**src/rtl/pipe_dbg_pkg.sv**
```systemverilog
`default_nettype none
// ============================================================================
// Module   : pipe_dbg_pkg
// Purpose  : Shared state encodings and widths for the pipeline run/halt/step
//            debug controller and its bus interface.
// Revision : 1.0 - initial release
// ============================================================================
package pipe_dbg_pkg;

  // Width of the IF-stage program counter and of the breakpoint address.
  localparam int PC_W = 32;

  // Width of the enabled-cycle counter.
  localparam int CNT_W = 32;

  typedef enum logic [1:0] {
    ST_HALT = 2'b00,
    ST_RUN  = 2'b01,
    ST_STEP = 2'b10,
    ST_BRK  = 2'b11
  } run_state_e;

endpackage : pipe_dbg_pkg
`default_nettype wire

```
**src/rtl/pipe_run_ctrl_if.sv**
```systemverilog
`default_nettype none
// ============================================================================
// Module   : pipe_run_ctrl_if
// Purpose  : Bundles the debug requests, breakpoint setup, current PC and the
//            controller status outputs of pipe_run_ctrl.
// Ports    : master - debug host side (drives requests, bp setup and pc)
//            slave  - controller side (drives cpu_en, state, bp_hit,
//                     cycle_cnt)
// Revision : 1.0 - initial release
// ============================================================================
interface pipe_run_ctrl_if;
  import pipe_dbg_pkg::*;

  logic             run_req;
  logic             halt_req;
  logic             step_req;
  logic             bp_en;
  logic [PC_W-1:0]  bp_addr;
  logic [PC_W-1:0]  pc;
  logic             cpu_en;
  logic [1:0]       state;
  logic             bp_hit;
  logic [CNT_W-1:0] cycle_cnt;

  modport master (
    output run_req, halt_req, step_req, bp_en, bp_addr, pc,
    input  cpu_en, state, bp_hit, cycle_cnt
  );

  modport slave (
    input  run_req, halt_req, step_req, bp_en, bp_addr, pc,
    output cpu_en, state, bp_hit, cycle_cnt
  );

endinterface : pipe_run_ctrl_if
`default_nettype wire

```
**src/rtl/pipe_run_ctrl_edge_det.sv**
```systemverilog
`default_nettype none
// ============================================================================
// Module   : edge_det
// Purpose  : One-bit rising-edge detector. The request is registered and the
//            output is high for the single cycle in which the request is high
//            and its registered copy is still low, so a held level fires once.
// Ports    : clock  - rising-edge clock
//            resetn - asynchronous active-low reset
//            req_i  - level request
//            edge_o - rising-edge strobe (combinational from req_i)
// Revision : 1.0 - initial release
// ============================================================================
module edge_det (
  input  logic clock,
  input  logic resetn,
  input  logic req_i,
  output logic edge_o
);

  logic req_q;

  always_ff @(posedge clock or negedge resetn) begin
    if (!resetn) begin
      req_q <= 1'b0;
    end else begin
      req_q <= req_i;
    end
  end

  assign edge_o = req_i & ~req_q;

endmodule : edge_det
`default_nettype wire

```
**src/rtl/pipe_run_ctrl.sv**
```systemverilog
`default_nettype none
// ============================================================================
// Module   : pipe_run_ctrl
// Purpose  : Run/halt/single-step sequencer for the five-stage pipelined CPU.
//            Produces one pipeline-wide freeze enable (cpu_en), a PC
//            breakpoint trap and a count of enabled cycles.
// Ports    : clock   - rising-edge clock
//            resetn  - asynchronous active-low reset
//            bus     - pipe_run_ctrl_if.slave: run/halt/step requests,
//                      bp_en/bp_addr, pc in; cpu_en, state, bp_hit,
//                      cycle_cnt out
// Params   : STEP_LEN     - enabled cycles granted per step request (1..255)
//            RUN_ON_RESET - 1: leave reset in RUN, 0: leave reset in HALT
// Revision : 1.0 - initial release
// ============================================================================
module pipe_run_ctrl
  import pipe_dbg_pkg::*;
#(
  parameter int unsigned STEP_LEN     = 1,
  parameter bit          RUN_ON_RESET = 1'b0
) (
  input  logic           clock,
  input  logic           resetn,
  pipe_run_ctrl_if.slave bus
);

  if ((STEP_LEN < 1) || (STEP_LEN > 255)) begin : g_bad_step_len
    $error("pipe_run_ctrl: STEP_LEN must be in 1..255, got %0d", STEP_LEN);
  end

  localparam logic [7:0]  STEP_INIT   = 8'(STEP_LEN);
  localparam run_state_e  RESET_STATE = RUN_ON_RESET ? ST_RUN : ST_HALT;

  run_state_e       state_q,     state_d;
  logic [7:0]       step_cnt_q,  step_cnt_d;
  logic             skip_q,      skip_d;
  logic             bp_hit_q,    bp_hit_d;
  logic [CNT_W-1:0] cycle_cnt_q, cycle_cnt_d;

  logic run_edge;
  logic halt_edge;
  logic step_edge;
  logic bp_match;
  logic bp_trap;
  logic cpu_en;
  logic resume;

  edge_det u_run_edge (
    .clock  (clock),
    .resetn (resetn),
    .req_i  (bus.run_req),
    .edge_o (run_edge)
  );

  edge_det u_halt_edge (
    .clock  (clock),
    .resetn (resetn),
    .req_i  (bus.halt_req),
    .edge_o (halt_edge)
  );

  edge_det u_step_edge (
    .clock  (clock),
    .resetn (resetn),
    .req_i  (bus.step_req),
    .edge_o (step_edge)
  );

  // A match only traps once the first instruction after a resume has been
  // let through; otherwise resuming at bp_addr would re-trap forever.
  assign bp_match = bus.bp_en & (bus.pc == bus.bp_addr);
  assign bp_trap  = bp_match & ~skip_q;

  always_comb begin
    cpu_en = 1'b0;
    unique case (state_q)
      ST_RUN:  cpu_en = ~bp_trap;
      ST_STEP: cpu_en = 1'b1;
      default: cpu_en = 1'b0;
    endcase
  end

  always_comb begin
    state_d    = state_q;
    step_cnt_d = step_cnt_q;
    bp_hit_d   = 1'b0;
    resume     = 1'b0;

    unique case (state_q)
      ST_HALT, ST_BRK: begin
        // Priority halt > step > run when edges coincide.
        if (halt_edge) begin
          state_d = ST_HALT;
        end else if (step_edge) begin
          state_d    = ST_STEP;
          step_cnt_d = STEP_INIT;
          resume     = 1'b1;
        end else if (run_edge) begin
          state_d = ST_RUN;
          resume  = 1'b1;
        end
      end

      ST_RUN: begin
        // A halt edge still lets the current cycle advance (cpu_en stays
        // high unless a trap suppresses it); only then does the machine stop.
        if (halt_edge) begin
          state_d = ST_HALT;
        end else if (bp_trap) begin
          state_d  = ST_BRK;
          bp_hit_d = 1'b1;
        end
      end

      ST_STEP: begin
        // Breakpoints and further step edges are ignored while stepping.
        if (halt_edge) begin
          state_d    = ST_HALT;
          step_cnt_d = 8'd0;
        end else begin
          step_cnt_d = step_cnt_q - 8'd1;
          if (step_cnt_q == 8'd1) begin
            state_d = ST_HALT;
          end
        end
      end

      default: state_d = ST_HALT;
    endcase
  end

  always_comb begin
    skip_d = skip_q;
    if (resume) begin
      skip_d = 1'b1;
    end else if (cpu_en) begin
      skip_d = 1'b0;
    end
  end

  assign cycle_cnt_d = cpu_en ? (cycle_cnt_q + 32'd1) : cycle_cnt_q;

  always_ff @(posedge clock or negedge resetn) begin
    if (!resetn) begin
      state_q     <= RESET_STATE;
      step_cnt_q  <= 8'd0;
      skip_q      <= 1'b0;
      bp_hit_q    <= 1'b0;
      cycle_cnt_q <= '0;
    end else begin
      state_q     <= state_d;
      step_cnt_q  <= step_cnt_d;
      skip_q      <= skip_d;
      bp_hit_q    <= bp_hit_d;
      cycle_cnt_q <= cycle_cnt_d;
    end
  end

  assign bus.cpu_en    = cpu_en;
  assign bus.state     = state_q;
  assign bus.bp_hit    = bp_hit_q;
  assign bus.cycle_cnt = cycle_cnt_q;

endmodule : pipe_run_ctrl
`default_nettype wire

```
**src/flat_wrapper.sv**
```systemverilog
// flat-port wrapper written by rule: the top's interface ports become plain ports
module pipe_run_ctrl_flat import pipe_dbg_pkg::*;
#(
  parameter int unsigned STEP_LEN     = 1,
  parameter bit          RUN_ON_RESET = 1'b0
)
  (clock, resetn, bus_run_req, bus_halt_req, bus_step_req, bus_bp_en, bus_bp_addr, bus_pc, bus_cpu_en, bus_state, bus_bp_hit, bus_cycle_cnt);
  pipe_run_ctrl_if bus_i ();
  input  logic clock;
  input  logic resetn;
  input wire logic [$bits(bus_i.run_req)-1:0] bus_run_req;
  input wire logic [$bits(bus_i.halt_req)-1:0] bus_halt_req;
  input wire logic [$bits(bus_i.step_req)-1:0] bus_step_req;
  input wire logic [$bits(bus_i.bp_en)-1:0] bus_bp_en;
  input wire logic [$bits(bus_i.bp_addr)-1:0] bus_bp_addr;
  input wire logic [$bits(bus_i.pc)-1:0] bus_pc;
  output wire logic [$bits(bus_i.cpu_en)-1:0] bus_cpu_en;
  output wire logic [$bits(bus_i.state)-1:0] bus_state;
  output wire logic [$bits(bus_i.bp_hit)-1:0] bus_bp_hit;
  output wire logic [$bits(bus_i.cycle_cnt)-1:0] bus_cycle_cnt;
  assign bus_i.run_req = bus_run_req;
  assign bus_i.halt_req = bus_halt_req;
  assign bus_i.step_req = bus_step_req;
  assign bus_i.bp_en = bus_bp_en;
  assign bus_i.bp_addr = bus_bp_addr;
  assign bus_i.pc = bus_pc;
  assign bus_cpu_en = bus_i.cpu_en;
  assign bus_state = bus_i.state;
  assign bus_bp_hit = bus_i.bp_hit;
  assign bus_cycle_cnt = bus_i.cycle_cnt;
  pipe_run_ctrl #(.STEP_LEN(STEP_LEN), .RUN_ON_RESET(RUN_ON_RESET)) u_core (.clock(clock), .resetn(resetn), .bus(bus_i));
endmodule
```
**config.mk**
```make
export PLATFORM = asap7
export DESIGN_NAME = pipe_run_ctrl_flat
export DESIGN_NICKNAME = d
export VERILOG_FILES = /design/src/rtl/pipe_dbg_pkg.sv /design/src/rtl/pipe_run_ctrl_if.sv /design/src/rtl/pipe_run_ctrl_edge_det.sv /design/src/rtl/pipe_run_ctrl.sv /design/src/flat_wrapper.sv
export SDC_FILE = /design/constraint.sdc
export NUM_CORES = 1
export LEC_CHECK = 0
export ABC_AREA = 1
export ABC_CLOCK_PERIOD_IN_PS = 480
export BUFFER_PORTS_ARGS = -buffer_cell BUFx2_ASAP7_75t_R
export CORE_ASPECT_RATIO = 0.6
export CORE_MARGIN = 1
export CORE_UTILIZATION = 60
export CORNER = BC
export CTS_BUF_LIST = BUFx16f_ASAP7_75t_R
export DETAILED_ROUTE_END_ITERATION = 8
export GPL_ROUTABILITY_DRIVEN = 0
export PLACE_DENSITY = 0.91
export SLEW_MARGIN = 20
export SYNTH_ARGS = -nofsm -noshare
export SYNTH_HDL_FRONTEND = slang
export SYNTH_SLANG_ARGS = --single-unit
```
**constraint.sdc**
```tcl
# times in ps, capacitances in fF
create_clock -name clock -period 480 [get_ports clock]
set_clock_uncertainty 15 [all_clocks]
set_input_delay 96 -clock clock [delete_from_list [all_inputs] [get_ports clock]]
set_output_delay 96 -clock clock [all_outputs]
set_load 5 [all_outputs]
```
==> impl_metrics.ini, run 1 <==
[grt]
grt_max_degree = 48
grt_pass1_vias = 4067
grt_pass1_wl_um = 1780
grt.overflow.total = 0
track_usage_pct = 9.912

[sta]
fmax_mhz = 2783
hold_slack_ps = 25.16
worstMarginPinSlew_ps = 179.1
layout_min_cycle_time_ps = 359.3
max-slew-margin-rel_pct = 44.04
slew_violations = 0
fin_crit_sh_pct = 74.86
setup_slack_ps = 120.7
rsz0062_at_grt = false
setup_viol = 0
hold_viol_final = 0
final.setup.tns_ps = 0

[power_and_ir_drop]
p_sw_mw = 0.4374
p_leak_nw = 36.86
p_int_mw = 0.4743
p_clk_share_pct = 17.3
p_comb_share_pct = 57.0
power.density_nw_per_um2 = 13380
switching_share_pct = 47.98
ir_drop_mv = 5.092
p_seq_share_pct = 25.7

[logic_synthesis]
synth.avg_cell_area_um2 = 0.1356
ys_seq_area_share_pct = 31.65
synth_commonest_cells = INVx1, DFFASRHQNx1, NAND2x1
yosys.area.top_type_share_pct = 31.65
synthTopCellsByArea = DFFASRHQNx1, NAND3x1, XOR2x2, OAI21x1, NAND2x1
synth_flop_cell = DFFASRHQNx1
yosysTopAreaCell = DFFASRHQNx1
synth-seq-cells = 47
ys_types = 29
yosysWarningCount = 1
ys_async_sr_fraction_pct = 100.0
syn_inst = 415
mappedNetlistArea_um2 = 56.29
synth.most_common_cell = INVx1

[worst_hold_path]
hold_end = u_core.skip_q
hold_depth = 1
min_from = u_core.skip_q
hp-class = reg -> reg

[placed_design]
dp_slack_ps = 120.5
dp.cells = 611
hpwl_um = 854.1
port_buffers = 105

[critical_path]
rrSetupSlack_ps = 188
path_class = in -> out
critical_path_buf_inv_count = 3
regToRegStartpoint = u_core.bus.state[0]
crit_fanout = 4
worst_ep_arrival_time_ps = 248
endpoint_kind = output port
slowest_delay_ps = 28
slowest_stage = BUFx2
cp_common_cell = NAND2x1
critical_path.top_delay_family = simple AND/OR/NAND/NOR gates
reg2reg_depth = 7
crit_chain = BUFx2, INVx1, NAND2x1, NAND2x1, NOR2x1, NAND2x1, NOR2x1, NAND3x1, OAI21x1, NAND2x2, BUFx2
crit_required_ps = 369
worstReg2RegEnd = u_core.step_cnt_q[7]
start_kind = input port

[clock_tree]
numCtsBuffers = 5
cts-htree-levels = 2
cts_resized = 0
worst_setup_hold_path_clk_slew_ps = 9
cts_setup_buffers = 0
cts_tree = built
cts_max_path_buffers = 2
cts_root_buf = BUFx16f
numClockSinks = 47
cts_hold_buffers = 0
clkLatencyLatePin_ps = 33

[detailed_routing]
drc = 0
drt_iter0_markers = 82
vias = 4021
drt_first_pass_iters = 4
wire_per_inst_um = 1.729
vias_per_cell = 6.496
ant_nets = 0
routed_wl_um = 1070

[floorplanning]
die_area_um2 = 137.8
floorplan.initialDensity_pct = 61.90
coreArea_um2 = 90.94
io_pins = 106
die_w_um = 14.50
dieHeight_um = 9.502
fp-row-count = 27

[final_layout]
finalNonFillerCells = 619
drive_gt1_share_pct = 32.57
area_growth_pct = 21.03
nNetsFinal = 634
diodes = 0

[run_status]
status = finished clean

[flow_run]
cap_violations = 0
state kept, by name, indices dropped and copies added (netlist names):
name                      count
u_core.u_step_edge.req_q      1
u_core.skip_q                 1
u_core.u_run_edge.req_q       1
u_core.step_cnt_q             8
u_core.bus.cycle_cnt         32
u_core.u_halt_edge.req_q      1
u_core.bus.bp_hit             1
u_core.bus.state              2
cell type report:
class | count | area [um^2]
inverter | 78 | 3.587
timing repair buffer | 106 | 7.742
tap | 54 | 1.575
fill | 456 | 22.80
multi-input combinational | 279 | 33.55
sequential | 47 | 17.82
tie | 47 | 2.056
clock buffer | 5 | 1.604
clock inverter | 3 | 0.2041
worst register-to-register path, stage delays in order, from the launching register on:
cell and delay (ps):
DFFASRHQNx1 56, NAND2x2 85, INVx1 23, OA21x2 33, AND3x1 20, AND2x2 19
XOR2x2 20, NOR2x1 7
routing by layer:
metal / track usage (%) / vias up / share of wire, % / wire length (um)
M1: - / 1561 / - / -
M2: 21.74 / 2141 / 36 / 388
M3: 18.76 / 240 / 45 / 486
M4: 4.409 / 79 / 11 / 123
M5: 3.705 / 0 / 6.8 / 73
M6: 0 / 0 / 0 / 0
M7: 0 / - / 0 / 0
power groups by stage:
stage,Clock [mW],Combinational (mW),Sequential (mW)
after floorplan,0,0.472,0.230
after CTS,0.159,0.521,0.234
after global placement,0,0.513,0.234
after global routing,0.164,0.541,0.237
after detailed placement,0,0.520,0.236
final,0.158,0.520,0.234
worst max-delay path by stage:
stage | from | end | slack [ps] | cells past startpoint
finish | bus_pc[27] | bus_cpu_en | 121 | 11
global route | bus_pc[27] | bus_cpu_en | 114 | 11
CTS | bus_pc[27] | bus_cpu_en | 120 | 11
detailed placement | bus_pc[27] | bus_cpu_en | 120 | 11
global placement | bus_pc[12] | bus_cpu_en | 125 | 11
floorplan | bus_pc[3] | bus_cpu_en | 157 | 8
through the flow:
step                utilization (%)  total power, mW  cell area [um^2]
floorplan                         -           0.7016             58.31
global placement              72.94           0.7476             66.32
detailed placement            72.94           0.7556             66.32
CTS                           74.92           0.9143             68.13
global route                  74.92           0.9414             68.13
finish                        74.92           0.9118             68.13
layout by cell type, fill, tap and decap left out, types with 2 or more instances in the layout:
cell type / instances
AND2x2: 10
AND3x1: 18
AND4x1: 6
AO21x1: 8
AOI21x1: 2
AOI22x1: 6
BUFx16f: 5
BUFx2: 105
DFFASRHQNx1: 47
INVx1: 71
INVx2: 7
INVx5: 2
NAND2x1: 45
NAND2x2: 2
NAND3x1: 38
NOR2x1: 37
NOR3x1: 4
OA21x2: 6
OAI21x1: 37
OAI22x1: 9
OR4x1: 2
TIEHIx1: 47
XNOR2x1: 2
XNOR2x2: 5
XOR2x1: 2
XOR2x2: 38
kinds of logic (layout without fill, tap and decap cells):
family / after synthesis / after routing / synth area share, %
xor+xnor: 47 / 47 / 13.49
flops: 47 / 47 / 31.65
other cells: 1 / 47 / 0.07770
simple gates: 163 / 163 / 31.55
buf+inv: 88 / 192 / 8.677
compound gates: 69 / 69 / 14.56
Note: power is estimated with default switching activity, not from simulation.
==> inputs of run 2 (changes only) <==
- ABC_CLOCK_PERIOD_IN_PS: 480 -> 322
- CORE_UTILIZATION: 60 -> 50
- PLACE_DENSITY: 0.91 -> 0.82
- clock period: 480 -> 322 ps (I/O delays scaled with it)
==> run 2 against run 1 <==
Effect of this change:
- critical path depth is the same
- die area grew 16%
- total power grew 50%
- largest power group unchanged
- highest routed layer unchanged
==> impl_metrics.ini, run 2 (synthesis gave the netlist of run 1 again) <==
[final_layout]
final_cell_mix = BUFx2, INVx1, DFFASRHQNx1, TIEHIx1, NAND2x1
area_growth_pct = 21.65
final_common_cell = BUFx2
drive_gt1_share_pct = 32.80
largest_reg_flops = 32
nNetsFinal = 636
finalNonFillerCells = 627
diodes = 0

[power_and_ir_drop]
p_int_mw = 0.7093
p_sw_mw = 0.6567
p_leak_nw = 37.09
power.density_nw_per_um2 = 19950
p_seq_share_pct = 25.5
p_clk_share_pct = 17.4
switching_share_pct = 48.07
p_comb_share_pct = 57.1
ir_drop_mv = 8.322

[sta]
final.setup.tns_ps = 0
layout_min_cycle_time_ps = 297.4
max-slew-margin-rel_pct = 46.62
hold_viol_final = 0
worstMarginPinSlew_ps = 170.8
rsz0062_at_grt = false
fmax_mhz = 3362
setup_viol = 0
slew_violations = 0
fin_crit_sh_pct = 92.36

[detailed_routing]
drt_iter0_markers = 75
routed_wl_um = 1118
drt_first_pass_iters = 3
wire_per_inst_um = 1.783
ant_nets = 0
vias = 4191
vias_per_cell = 6.684
drc = 0

[flow_run]
cap_violations = 0

[run_status]
status = finished clean

[grt]
grt_pass1_vias = 3940
grt_use_m3_pct = 16.54
grt_pass1_wl_um = 1797
grt-busiest-layer = M2
grt_max_degree = 48
m4_usage_pct = 3.220
grtUsagem2_pct = 20.15
track_usage_pct = 8.598
grt.overflow.total = 0

[clock_tree]
cts_hold_buffers = 0
cts_tree = built
cts_root_buf = BUFx16f
worst_setup_hold_path_clk_slew_ps = 10
numClockSinks = 47
cts_setup_buffers = 0
cts_resized = 0
numCtsBuffers = 5
clkLatencyLatePin_ps = 34
cts_max_path_buffers = 2
cts-htree-levels = 2

[floorplanning]
floorplan.initialDensity_pct = 50.87
die_area_um2 = 160.4
dieHeight_um = 10.22
die_w_um = 15.70
coreArea_um2 = 110.7
fp-row-count = 30
io_pins = 106

[critical_path]
crit_fanout = 4
crit_required_ps = 243
regToRegStartpoint = u_core.skip_q
rrSetupSlack_ps = 57
worstReg2RegEnd = u_core.bus.cycle_cnt[2]
worst_ep_arrival_time_ps = 218
endpoint_kind = output port
path_class = in -> out
reg2reg_depth = 8
start_kind = input port
critPathCapture = bus_cpu_en
cp-startpoint = bus_pc[4]

[placed_design]
port_buffers = 105
dp.cells = 619
hpwl_um = 894.6

[worst_hold_path]
hp-class = in -> reg
run 2: changes by cell type in the layout (fill, tap and decap cells not counted), sizes merged:
| cell | before | now |
|---|---|---|
| BUF | 111 | 113 |
run 2: cell type report:
| type | count | area [um^2] |
|---|---|---|
| Inverter | 78 | 3.587 |
| Tap cell | 60 | 1.750 |
| Clock buffer | 5 | 1.604 |
| Fill cell | 549 | 42.18 |
| Multi-Input combinational cell | 279 | 33.55 |
| Sequential cell | 47 | 17.82 |
| Clock inverter | 3 | 0.2041 |
| Tie cell | 47 | 2.056 |
| Timing Repair Buffer | 108 | 7.917 |
run 2: worst min path at each step:
| stage | start | to | slack [ps] | cells past startpoint |
|---|---|---|---|---|
| floorplan | u_core.skip_q | u_core.skip_q | 23 | 1 |
| global placement | u_core.skip_q | u_core.skip_q | 25 | 1 |
| detailed placement | u_core.skip_q | u_core.skip_q | 25 | 1 |
| CTS | bus_halt_req | u_core.u_halt_edge.req_q | 17 | 1 |
| global route | bus_halt_req | u_core.u_halt_edge.req_q | 16 | 1 |
| finish | bus_halt_req | u_core.u_halt_edge.req_q | 18 | 1 |
run 2: stage by stage:
| step | setup WS [ps] | util (%) | hold WS (ps) | total power [mW] | instance area (um^2) |
|---|---|---|---|---|---|
| 6_report | 24.59 | 61.88 | 17.68 | 1.366 | 68.48 |
| 3_3_place_gp | 29.46 | 60.25 | 24.53 | 1.120 | 66.67 |
| 3_5_place_dp | 26.87 | 60.25 | 25.31 | 1.132 | 66.67 |
| 5_1_grt | 19.62 | 61.88 | 15.84 | 1.406 | 68.48 |
| 4_1_cts | 26.50 | 61.88 | 17.14 | 1.368 | 68.48 |
| 2_1_floorplan | 62.17 | - | 23.21 | 1.046 | 58.31 |
run 2: power by group through the flow:
stage / Sequential [mW] / Combinational [mW] / Clock [mW]
2_1_floorplan: 0.343 / 0.703 / 0
3_3_place_gp: 0.349 / 0.771 / 0
3_5_place_dp: 0.351 / 0.781 / 0
4_1_cts: 0.348 / 0.782 / 0.238
5_1_grt: 0.352 / 0.809 / 0.245
6_report: 0.348 / 0.780 / 0.237
run 2: critical path, cell delays in order:
cell     delay (ps)
BUFx2            12
INVx2             7
NAND2x1           7
NAND2x1          13
NOR2x1           12
NAND2x1           9
NOR2x1           13
NAND3x1          20
OAI21x1          15
NAND2x2          19
BUFx2            24
run 2: per-layer routing:
metal  share of wire (%)  wire length [um]
M2                    36               404
M3                    45               506
M4                    12               137
M5                   6.3                70
M6                     0                 0
M7                     0                 0
==> inputs of run 3 (changes only) <==
- ABC_AREA: 1 -> default
- CORE_UTILIZATION: 50 -> 49
==> run 3 against run 2 <==
Effect of this change:
- count of clock-buffer cells in the layout stayed put
- die area is 11% lower
- critical path type unchanged
- hold slack better by 0.52 ps
- via count is 5.8% lower
- highest routed layer unchanged
- sequential power is 32% lower
- sequential cell count stayed put
- final cell count is 9.1% lower
- worst setup slack worse by 1.2 ps
==> impl_metrics.ini, run 3 <==
[detailed_routing]
drc = 0
vias = 3947
drt_iter0_markers = 112
drt_first_pass_iters = 4
ant_nets = 0
vias_per_cell = 6.925
wire_per_inst_um = 1.861
routed_wl_um = 1061

[logic_synthesis]
synth.avg_cell_area_um2 = 0.1332
synthTopCellsByArea = DFFASRHQNx1, INVx1, XNOR2x2, AOI22x1, XOR2x2
mappedNetlistArea_um2 = 48.22
yosysWarningCount = 1
yosysTopAreaCell = DFFASRHQNx1
synth-seq-cells = 47
ys_types = 33
yosys.area.top_type_share_pct = 36.95
synth_flop_cell = DFFASRHQNx1
syn_inst = 362
ys_async_sr_fraction_pct = 100.0
synth_commonest_cells = INVx1, DFFASRHQNx1, XNOR2x2
synth.most_common_cell = INVx1
ys_seq_area_share_pct = 36.95

[critical_path]
reg2reg_depth = 7
rrSetupSlack_ps = 26
crit_required_ps = 243
regToRegStartpoint = u_core.bus.cycle_cnt[2]
worstReg2RegEnd = u_core.bus.cycle_cnt[30]
critPathCapture = bus_cpu_en
worst_ep_arrival_time_ps = 219
cp-startpoint = bus_bp_addr[23]
start_kind = input port
path_class = in -> out
crit_fanout = 2
endpoint_kind = output port

[clock_tree]
cts-htree-levels = 2
numClockSinks = 47
numCtsBuffers = 5
cts_resized = 0
cts_max_path_buffers = 2
cts_hold_buffers = 0
cts_setup_buffers = 0
worst_setup_hold_path_clk_slew_ps = 9
clkLatencyLatePin_ps = 32
cts_root_buf = BUFx16f
cts_tree = built

[final_layout]
area_growth_pct = 25.70
diodes = 0
nNetsFinal = 584
final_common_cell = BUFx2
design_area_um2 = 60.61
final_util_pct = 62.91
drive_gt1_share_pct = 35.99
largest_reg_flops = 32
final_cell_mix = BUFx2, INVx1, DFFASRHQNx1, TIEHIx1, XNOR2x2

[floorplanning]
die_w_um = 14.81
io_pins = 106
dieHeight_um = 9.684
coreArea_um2 = 96.34
die_area_um2 = 143.4
fp-row-count = 28
floorplan.initialDensity_pct = 50.05

[sta]
rsz0062_at_grt = false
max-slew-margin-rel_pct = 49.13
hold_slack_ps = 18.20
hold_viol_final = 0
setup_viol = 0
fmax_mhz = 3349
fin_crit_sh_pct = 92.72
layout_min_cycle_time_ps = 298.6
slew_violations = 0
worstMarginPinSlew_ps = 162.8
final.setup.tns_ps = 0

[grt]
grt_pass1_wl_um = 1705
track_usage_pct = 9.390
grt.overflow.total = 0
grt_max_degree = 48
grt_pass1_vias = 3784

[power_and_ir_drop]
p_leak_nw = 31.65
power.density_nw_per_um2 = 12050
ir_drop_mv = 5.152

[worst_hold_path]
hp-class = in -> reg

[flow_run]
cap_violations = 0

[run_status]
status = finished clean

[placed_design]
hpwl_um = 890.5
dpl_cell_area_um2 = 58.89
port_buffers = 105
## run 3: cell count changes after synthesis, sizes merged, moves of 8 or more
| cell | change |
|---|---|
| XNOR2 | +21 |
| AOI22 | +10 |
| OR5 | +16 |
| OR3 | +12 |
| AND2 | +8 |
| XOR2 | -26 |
| OR4 | +8 |
| NAND2 | -38 |
| AO22 | +10 |
| NOR2 | -23 |
| INV | +8 |
| NAND3 | -38 |
| OAI21 | -34 |
## run 3: metal layers
| metal | vias to the layer above | wire length, um | GRT usage, % |
|---|---|---|---|
| M6 | 0 | 0 | 0 |
| M5 | 0 | 62 | 3.037 |
| M7 | - | 0 | 0 |
| M3 | 333 | 465 | 16.97 |
| M2 | 2063 | 382 | 22.10 |
| M4 | 76 | 150 | 4.015 |
| M1 | 1475 | - | - |
## run 3: worst max-delay path, stage by stage
cell and delay (ps):
BUFx2 11, XOR2x2 19, OR4x1 27, OR5x1 36, NOR3x1 10, AO32x1 24, INVx3 7, BUFx2 19
## run 3: logic make-up (layout without fill, tap and decap cells)
group / Yosys count / count (layout) / synth area share, %
other cells: 1 / 47 / 0.09072
flops: 47 / 47 / 36.95
compound gates: 66 / 66 / 16.87
xor+xnor: 42 / 42 / 14.18
simple gates: 112 / 112 / 22.38
buf+inv: 94 / 200 / 9.525
## run 3: area by class of cell
class,instances,area [um^2]
clock buffer,5,1.604
sequential,47,17.82
tie,47,2.056
inverter,86,3.791
clock inverter,2,0.1166
multi-input combinational,220,25.76
fill,509,35.74
tap,56,1.633
timing repair buffer,107,7.829
## run 3: worst min path at each step
| stage | slack, ps | startpoint | depth (start not counted) | to |
|---|---|---|---|---|
| floorplan | 23 | u_core.step_cnt_q[6] | 1 | u_core.step_cnt_q[6] |
| global placement | 26 | u_core.step_cnt_q[6] | 1 | u_core.step_cnt_q[6] |
| detailed placement | 26 | u_core.step_cnt_q[6] | 1 | u_core.step_cnt_q[6] |
| CTS | 18 | bus_run_req | 1 | u_core.u_run_edge.req_q |
| global route | 17 | bus_run_req | 1 | u_core.u_run_edge.req_q |
| finish | 18 | bus_run_req | 1 | u_core.u_run_edge.req_q |
## run 3: through the flow
step | setup slack (ps) | instances | power (mW)
3_5_place_dp | 23.59 | 563 | 0.5039
5_1_grt | 18.74 | 570 | 0.7505
2_1_floorplan | 27.16 | 408 | 0.4343
3_3_place_gp | 24.28 | 563 | 0.5000
6_report | 23.43 | 570 | 0.7301
4_1_cts | 23.59 | 570 | 0.7306
## run 3: where the power goes
| group | switching (mW) | internal [mW] |
|---|---|---|
| Sequential | 0.0373 | 0.199 |
| Clock | 0.0835 | 0.143 |
| Combinational | 0.141 | 0.126 |
| Total | 0.262 | 0.468 |
